File: src/rtl/srn_deser.sv
// Serial-to-parallel deserializer: takes 0..LANES bits per beat under a
// thermometer valid mask and emits WIDTH-bit words with zero-latency valid.
module srn_deser #(
  parameter int WIDTH     = 16,
  parameter int LANES     = 2,
  parameter bit MSB_FIRST = 1'b1,
  localparam int CW       = (WIDTH > 2) ? $clog2(WIDTH) : 1
) (
  input  logic             clk,
  input  logic             rst,
  input  logic [LANES-1:0] datain,
  input  logic [LANES-1:0] ctrl,
  input  logic             flush,
  output logic [WIDTH-1:0] dataout,
  output logic             valid,
  output logic [CW-1:0]    count,
  output logic             err_ctrl
);

  // acc_q always holds received bits in arrival order with the newest bit at [0];
  // bits above position count_q are stale and are shifted out before use.
  logic [WIDTH-1:0] acc_q, acc_d;
  logic [CW-1:0]    count_q, count_d;
  logic [WIDTH-1:0] dataout_q, dataout_d;
  logic             valid_q, valid_d;
  logic             err_q, err_d;

  logic [LANES-1:0] ctrl_plus1;
  logic             ctrl_legal;
  logic             ctrl_zero;

  function automatic logic [WIDTH-1:0] orient(input logic [WIDTH-1:0] w);
    logic [WIDTH-1:0] r;
    r = w;
    if (!MSB_FIRST) begin
      for (int i = 0; i < WIDTH; i++) begin
        r[i] = w[WIDTH-1-i];
      end
    end
    return r;
  endfunction

  // A thermometer code plus one is a power of two (or wraps to zero when all ones).
  assign ctrl_plus1 = ctrl + LANES'(1);
  assign ctrl_legal = ((ctrl & ctrl_plus1) == '0);
  assign ctrl_zero  = (ctrl == '0);

  always_comb begin
    int               cnt;
    int               pad;
    logic [WIDTH-1:0] word;
    logic             done;

    acc_d     = acc_q;
    count_d   = count_q;
    dataout_d = dataout_q;
    valid_d   = 1'b0;
    err_d     = err_q | ~ctrl_legal;
    cnt       = int'(count_q);
    pad       = 0;
    word      = '0;
    done      = 1'b0;

    if (ctrl_legal && !ctrl_zero) begin
      for (int i = LANES - 1; i >= 0; i--) begin
        if (ctrl[i]) begin
          acc_d = {acc_d[WIDTH-2:0], datain[i]};
          cnt   = cnt + 1;
          if (cnt == WIDTH) begin
            word = acc_d;
            done = 1'b1;
            cnt  = 0;
          end
        end
      end
      count_d = CW'(cnt);
      if (done) begin
        dataout_d = orient(word);
        valid_d   = 1'b1;
      end
    end else if (ctrl_zero && flush && (count_q != '0)) begin
      pad       = WIDTH - int'(count_q);
      dataout_d = orient(acc_q << pad);
      valid_d   = 1'b1;
      count_d   = '0;
    end
  end

  always_ff @(posedge clk) begin
    if (!rst) begin
      acc_q     <= '0;
      count_q   <= '0;
      dataout_q <= '0;
      valid_q   <= 1'b0;
      err_q     <= 1'b0;
    end else begin
      acc_q     <= acc_d;
      count_q   <= count_d;
      dataout_q <= dataout_d;
      valid_q   <= valid_d;
      err_q     <= err_d;
    end
  end

  assign dataout  = dataout_q;
  assign valid    = valid_q;
  assign count    = count_q;
  assign err_ctrl = err_q;

endmodule

File: config.mk
export PLATFORM = asap7
export DESIGN_NAME = srn_deser
export DESIGN_NICKNAME = d
export VERILOG_FILES = /design/src/rtl/srn_deser.sv
export SDC_FILE = /design/constraint.sdc
export NUM_CORES = 1
export LEC_CHECK = 0
export ABC_AREA = 1
export BUFFER_PORTS_ARGS = -buffer_cell BUFx3_ASAP7_75t_R
export CAP_MARGIN = 20
export CORE_MARGIN = 1
export CORE_UTILIZATION = 61
export CORNER = TC
export CTS_CLUSTER_DIAMETER = 8
export DETAILED_ROUTE_END_ITERATION = 16
export HOLD_SLACK_MARGIN = 6.0
export PLACE_DENSITY = 0.83
export SYNTH_ARGS = -nofsm -noshare
export SYNTH_HDL_FRONTEND = slang
export SYNTH_SLANG_ARGS = --single-unit
File: constraint.sdc
# times in ps, capacitances in fF
create_clock -name clk -period 330 [get_ports clk]
set_input_delay 16.5 -clock clk [delete_from_list [all_inputs] [get_ports clk]]
set_output_delay 16.5 -clock clk [all_outputs]
set_load 0.5 [all_outputs]
==> flow_summary.yaml, run 1 <==
clocking:
  cts_root_buf: "BUFx2"
  clkSlewWorstSetupHoldPaths_ps: 35
  cts_buffer_depth: 2
  cts_tree: "done"
  cts_made_buffers: 5
  clk_latency_ps: 54
  cts_sinks: 38
  cts_setup_buffers: 0
  h-tree-depth: 2
worst_setup_path:
  critPathLaunchType: "register"
  rr_worst_depth: 9
  crit_path_max_incr_delay_ps: 68
  slowest_stage: "DFFHQNx1"
  cp_common_cell: "NAND2x1"
  critical_path.endpoint: "dataout[9]"
  critPathLaunch: "count[0]"
  crit_family: "simple AND/OR/NAND/NOR gates"
  rrSetupSlack_ps: 18
  cp.required_ps: 371
  worstSetupPathType: "reg2reg"
  critPathMaxFanout: 13
  crit_arrival_ps: 354
  r2r-end: "dataout[9]"
  worst-path-buf-inv: 2
  worst-path-stages: 9
  worstSetupEndpointType: "register"
  path_cells: "BUFx3, INVx5, NAND2x2, NAND2x1, NOR2x2, NAND2x1, AO21x1, AND2x2, AOI21x1"
  worstReg2RegStart: "count[0]"
drt:
  routed-via-count: 3536
  routed_wl_um: 880
  dr.pass1.iters: 4
  drt-wirelength-per-cell_um: 1.71
  postRouteAntennaNets: 0
  via_per_inst: 6.85
  drt_iter0_drc: 67
  drc: 0
synthesis:
  synthTopCellsByArea: "DFFHQNx1 23%, NAND2x1 11%, AO21x1 10%"
  ys_ff_latch: 38
  yosys_warnings: 1
  synth_top_area_share_pct: 23.4
  yosys.area.top_type: "DFFHQNx1"
  syn_area_um2: 47.4
  async_reset_ff_share_pct: 0
  synthFlopType: "DFFHQNx1"
  synthesis.nets: 438
  syn_inst: 431
  yosys.cell_count.top_type: "NAND2x1"
  yosysUniqueCellTypes: 26
  ys_seq_area_share_pct: 23.4
  syn_area_per_cell_um2: 0.110
  synthTopCellsByCount: "58 x NAND2x1, 55 x AO21x1, 44 x INVx1"
die:
  die_w_um: 10.8
  io_pins: 29
  rows: 32
  core_area_um2: 75.6
  initial_core_util_pct: 62.7
  die-height_um: 10.8
  die_area_um2: 117
power:
  p_seq_share_pct: 41.3
  peakVddDrop_uv: 1890
  power_frac_comb_pct: 35.7
  p_sw_mw: 0.136
  power_frac_clock_pct: 23.0
  p_int_mw: 0.228
  switching_share_pct: 37.3
  p_leak_nw: 45.4
  powerDensity_nw_per_um2: 7130
place:
  dpl-instance-area_um2: 50.0
  hpwl_um: 674
  finalWeightedCongestion: 0.600
  portBuffers: 28
grt:
  grt_start_max_net_pins: 35
  grt_usage_pct: 9.83
  grt_pass1_vias: 3163
  grt_pass1_wl_mm: 1.47
  overflow: 0
finish:
  diodes: 0
  fillers: 439
  area_growth_pct: 7.72
  layout.nets: 458
  layout-drive-gt1-share_pct: 25.9
  design_area_um2: 51.1
sta:
  final-max-slew-violation-count: 0
  worst_pin_slew_ps: 157
  rsz0062_at_grt: "no"
  setup_viol: 0
  period_minus_slack_ps: 312
  fin_crit_sh_pct: 94.7
  fmax_ghz: 3.20
  fin_skew_ps: 5.18
  tns_ps: 0
  maxSlewHeadroom_pct: 50.9
  hold_violations: 0
run:
  max-cap-violations: 0
min_path:
  hold_path_class: "in2reg"
outcome:
  status: "finished clean"
-- worst register-to-register path, delay by kind of cell, from the launching register on --
kind,cells,stage delay (ps)
flip-flops,1,68
buffers and inverters,2,64
AO/OA/AOI/OAI,2,38
AND/OR/NAND/NOR,5,131
-- metrics by stage --
step	hold WS (ps)	total power, mW	std cells	utilization, %	setup slack [ps]
4_1_cts	8.36	0.364	515	67.5	9.12
6_report	8.93	0.364	516	67.6	17.5
3_5_place_dp	57.1	0.285	504	66.2	10.2
2_1_floorplan	39.4	0.273	431	-	56.2
5_1_grt	8.85	0.376	516	67.6	4.77
3_3_place_gp	56.9	0.284	504	66.2	20.3
-- area by class of cell --
type / count / area, um^2 / area share [%]
Tap cell: 64 / 1.87 / 3.65
Sequential cell: 38 / 11.1 / 21.7
Clock buffer: 8 / 0.758 / 1.48
Inverter: 48 / 2.20 / 4.31
Timing Repair Buffer: 40 / 3.51 / 6.88
Multi-Input combinational cell: 318 / 31.7 / 62.0
-- power by group through the flow --
stage	logic [mW]	clock network, mW	registers (mW)
6_report	0.130	0.0838	0.151
5_1_grt	0.136	0.0883	0.151
4_1_cts	0.130	0.0836	0.151
3_5_place_dp	0.129	0	0.157
3_3_place_gp	0.128	0	0.157
2_1_floorplan	0.118	0	0.156
-- kinds of logic after synthesis --
family          synth area share [%]
simple gates                    31.2
flops                           23.4
xor+xnor                        1.69
buf+inv                         10.1
compound gates                  33.7
-- cells in the final DEF, fill, tap and decap left out, types with 3 or more instances in the layout --
cell      count
AND2x2       22
AND3x1        5
AO21x1       55
AOI21x1      39
BUFx2         9
BUFx3        36
DFFHQNx1     38
INVx1        44
INVx2         3
NAND2x1      58
NAND2x2       4
NAND3x1       3
NOR2x1       44
NOR2x2        5
OA21x2       29
OAI21x1      30
OR3x1        12
XOR2x2        4
-- how the worst min path moves through the flow --
stage | from | endpoint | slack [ps] | cells past startpoint
after floorplan | datain[1] | acc_q[1] | 39 | 3
after global placement | rst | count[2] | 57 | 3
after detailed placement | rst | count[2] | 57 | 3
after CTS | ctrl[1] | count[0] | 8 | 4
after global routing | rst | count[2] | 9 | 4
final | ctrl[1] | count[0] | 9 | 4
-- routing by layer --
metal | wire length, um | track usage, %
M3 | 412 | 18.6
M4 | 105 | 3.35
M6 | 0 | 0
M5 | 15 | 1.63
M7 | 0 | 0
M2 | 347 | 24.2
-- timing repair --
action                                  in CTS  in global routing
gates resized for setup                      0                  0
endpoints found under the hold margin        6                  0
endpoints found under the setup margin       0                 12
hold buffers                                 3                  0
-- state kept, by name, summed over array words and instances (netlist names) --
| signal | flops |
|---|---|
| valid | 1 |
| err_ctrl | 1 |
| dataout | 16 |
| count | 4 |
| acc_q | 16 |
(Power assumes the default switching activity.)
==> run 2, diff against run 1 <==
==> config.mk (replaced) <==
export PLATFORM = asap7
export DESIGN_NAME = srn_deser
export DESIGN_NICKNAME = d
export VERILOG_FILES = /design/src/rtl/srn_deser.sv
export SDC_FILE = /design/constraint.sdc
export NUM_CORES = 1
export LEC_CHECK = 0
export BUFFER_PORTS_ARGS = -buffer_cell BUFx3_ASAP7_75t_R
export CAP_MARGIN = 20
export CORE_MARGIN = 1
export CORE_UTILIZATION = 60
export CORNER = TC
export CTS_CLUSTER_DIAMETER = 8
export DETAILED_ROUTE_END_ITERATION = 16
export HOLD_SLACK_MARGIN = 6.0
export PLACE_DENSITY = 0.82
export SYNTH_ARGS = -nofsm -noshare
export SYNTH_HDL_FRONTEND = slang
export SYNTH_SLANG_ARGS = --single-unit
==> run 2 against run 1 <==
Core utilization increased by 0.59 points. Clock power is 20% lower. First-iteration DRC count rose by 84%. Synthesized cell count shrank 15%. Via count down 1.5%. Register-to-register slack about the same. Clock-buffer cell count stayed put. Sequential power barely moved. Final cell count down 13%. Largest cell class unchanged. Highest routed layer unchanged.
==> flow_summary.yaml, run 2 <==
drt:
  drc: 0
  drt_iter0_drc: 123
  routed-via-count: 3482
  postRouteAntennaNets: 0
  dr.pass1.iters: 5
  drt-wirelength-per-cell_um: 1.92
  routed_wl_um: 865
  via_per_inst: 7.74
place:
  hpwl_um: 644
  finalWeightedCongestion: 0.632
  portBuffers: 28
sta:
  worst_pin_slew_ps: 190
  fin_skew_ps: 5.56
  rsz0062_at_grt: "no"
  fmax_ghz: 3.19
  period_minus_slack_ps: 314
  hold_violations: 0
  fin_crit_sh_pct: 95.1
  maxSlewHeadroom_pct: 40.5
  final-max-slew-violation-count: 0
  tns_ps: 0
  setup_viol: 0
grt:
  grt_pass1_vias: 3024
  grt_start_max_net_pins: 36
  grt_usage_pct: 9.82
  overflow: 0
  grt_pass1_wl_mm: 1.41
synthesis:
  synthesis.nets: 374
  async_reset_ff_share_pct: 0
  yosys.area.top_type: "DFFHQNx1"
  syn_area_um2: 42.2
  synth_top_area_share_pct: 25.6
  syn_area_per_cell_um2: 0.115
  ys_ff_latch: 37
  yosys_warnings: 1
  ys_seq_area_share_pct: 25.6
  synthTopCellsByArea: "DFFHQNx1 26%, OA211x2 14%, AO21x1 8.1%"
  syn_inst: 367
  synthFlopType: "DFFHQNx1"
  yosysUniqueCellTypes: 27
  synthTopCellsByCount: "49 x OA211x2, 48 x INVx1, 39 x AO21x1"
  yosys.cell_count.top_type: "OA211x2"
die:
  die_area_um2: 108
  core_area_um2: 67.4
  rows: 30
  die-height_um: 10.4
  initial_core_util_pct: 62.6
  io_pins: 29
  die_w_um: 10.4
power:
  power_frac_clock_pct: 21.1
  powerDensity_nw_per_um2: 6920
  switching_share_pct: 32.4
  p_leak_nw: 43.5
  power_frac_comb_pct: 32.3
  power.total_mw: 0.318
  peakVddDrop_uv: 2110
  p_sw_mw: 0.103
  p_int_mw: 0.215
  p_seq_share_pct: 46.6
worst_setup_path:
  worstSetupEndpointType: "register"
  worst-path-buf-inv: 1
  worst-path-stages: 7
  crit_arrival_ps: 351
  critical_path.endpoint: "dataout[7]"
  worstSetupPathType: "reg2reg"
  critPathMaxFanout: 19
  path_cells: "BUFx3, OR2x2, OA211x2, AO21x1, AO21x1, OA211x2, AOI211x1"
  critPathLaunchType: "register"
  rr_worst_depth: 7
  rrSetupSlack_ps: 16
  critPathLaunch: "count[1]"
  r2r-end: "dataout[7]"
  worstReg2RegStart: "count[1]"
  slowest_stage: "DFFHQNx1"
  crit_path_max_incr_delay_ps: 77
  cp.required_ps: 367
  crit_family: "compound AO/OA/AOI/OAI gates"
finish:
  layout.nets: 396
  area_growth_pct: 8.92
  layout-drive-gt1-share_pct: 43.6
  fillers: 386
  layout_commonest_cell: "OA211x2"
  diodes: 0
  mostFrequentLayoutCells: "49 x OA211x2, 48 x INVx1, 41 x BUFx3"
  largest_register_ffs: 16
clocking:
  h-tree-depth: 2
  clk_latency_ps: 54
  cts_made_buffers: 5
  clkSlewWorstSetupHoldPaths_ps: 36
  cts_tree: "done"
  cts.repair.resized: 0
  cts_sinks: 37
  cts_buffer_depth: 2
  cts_root_buf: "BUFx2"
min_path:
  min_delay_path_depth: 4
  hold_path_class: "in2reg"
outcome:
  status: "finished clean"
run:
  max-cap-violations: 0
run 2: cell types whose count changed in the layout (fill, tap and decap cells not counted), sizes merged, moves of 6 or more:
cell    before  now
NAND2       62   13
NOR2        49    4
AND2        22    9
OAI21       30    6
OA21        29   22
AOI211       1   19
AO21        55   39
AO32         0    7
BUF         48   54
OA211        0   49
AND3         5   21
OR2          0   28
AOI21       39    5
run 2: repair_timing:
item                      4_1_cts  5_1_grt
setup buffers                   0        0
hold endpoints to repair        6        1
hold buffers                    2        1
run 2: worst min path at each step:
stage,from,endpoint,slack [ps]
after floorplan,flush,count[3],53
after global placement,rst,count[3],58
after detailed placement,dataout[7],dataout[7],58
after CTS,ctrl[0],acc_q[0],7
after global routing,flush,count[3],8
final,flush,count[3],9
run 2: area by class of cell:
type                    count  area (um^2)  share of cell area (%)
inverters                  49         2.16                    4.70
repair buffers             46         4.10                    8.92
clock buffers               8        0.583                    1.27
flip-flops and latches     37         10.8                    23.5
multi-input cells         250         26.5                    57.8
well taps                  60         1.75                    3.81
run 2: kinds of logic (layout without fill, tap and decap cells):
family	after synthesis	after routing	share of synthesized area, %
compound gates	148	148	40.2
simple gates	98	98	21.2
flops	37	37	25.6
buf+inv	80	103	11.4
xor+xnor	4	4	1.52
run 2: worst min-delay path: stages:
cell     delay [ps]
BUFx3            12
AND2x2           24
OAI21x1          10
AND4x1           17
run 2: stage by stage:
step	cells	hold WS (ps)	util (%)	area (um^2)	setup WS [ps]
final	450	9.04	68.2	45.9	16.1
after global routing	450	8.33	68.2	45.9	12.0
after CTS	449	7.49	68.1	45.8	20.3
after detailed placement	439	57.9	67.0	45.1	32.6
after global placement	439	57.7	67.0	45.1	33.3
after floorplan	367	53.4	-	42.2	42.8
run 2: metal layers:
metal | share of wire [%] | up-vias | routed length [um] | track usage [%]
M2 | 37 | 1848 | 320 | 23.0
M1 | - | 1346 | - | -
M5 | 3.0 | 0 | 26 | 2.63
M6 | 0 | 0 | 0 | 0
M4 | 9.7 | 37 | 84 | 1.93
M7 | 0 | - | 0 | 0
M3 | 50 | 251 | 433 | 19.8
run 2: power groups by stage:
stage                     clock network (mW)  logic, mW  registers, mW
after CTS                             0.0680      0.101          0.148
after detailed placement                   0      0.101          0.154
final                                 0.0671      0.103          0.148
after global placement                     0      0.100          0.154
after global routing                  0.0715      0.107          0.149
after floorplan                            0     0.0887          0.152
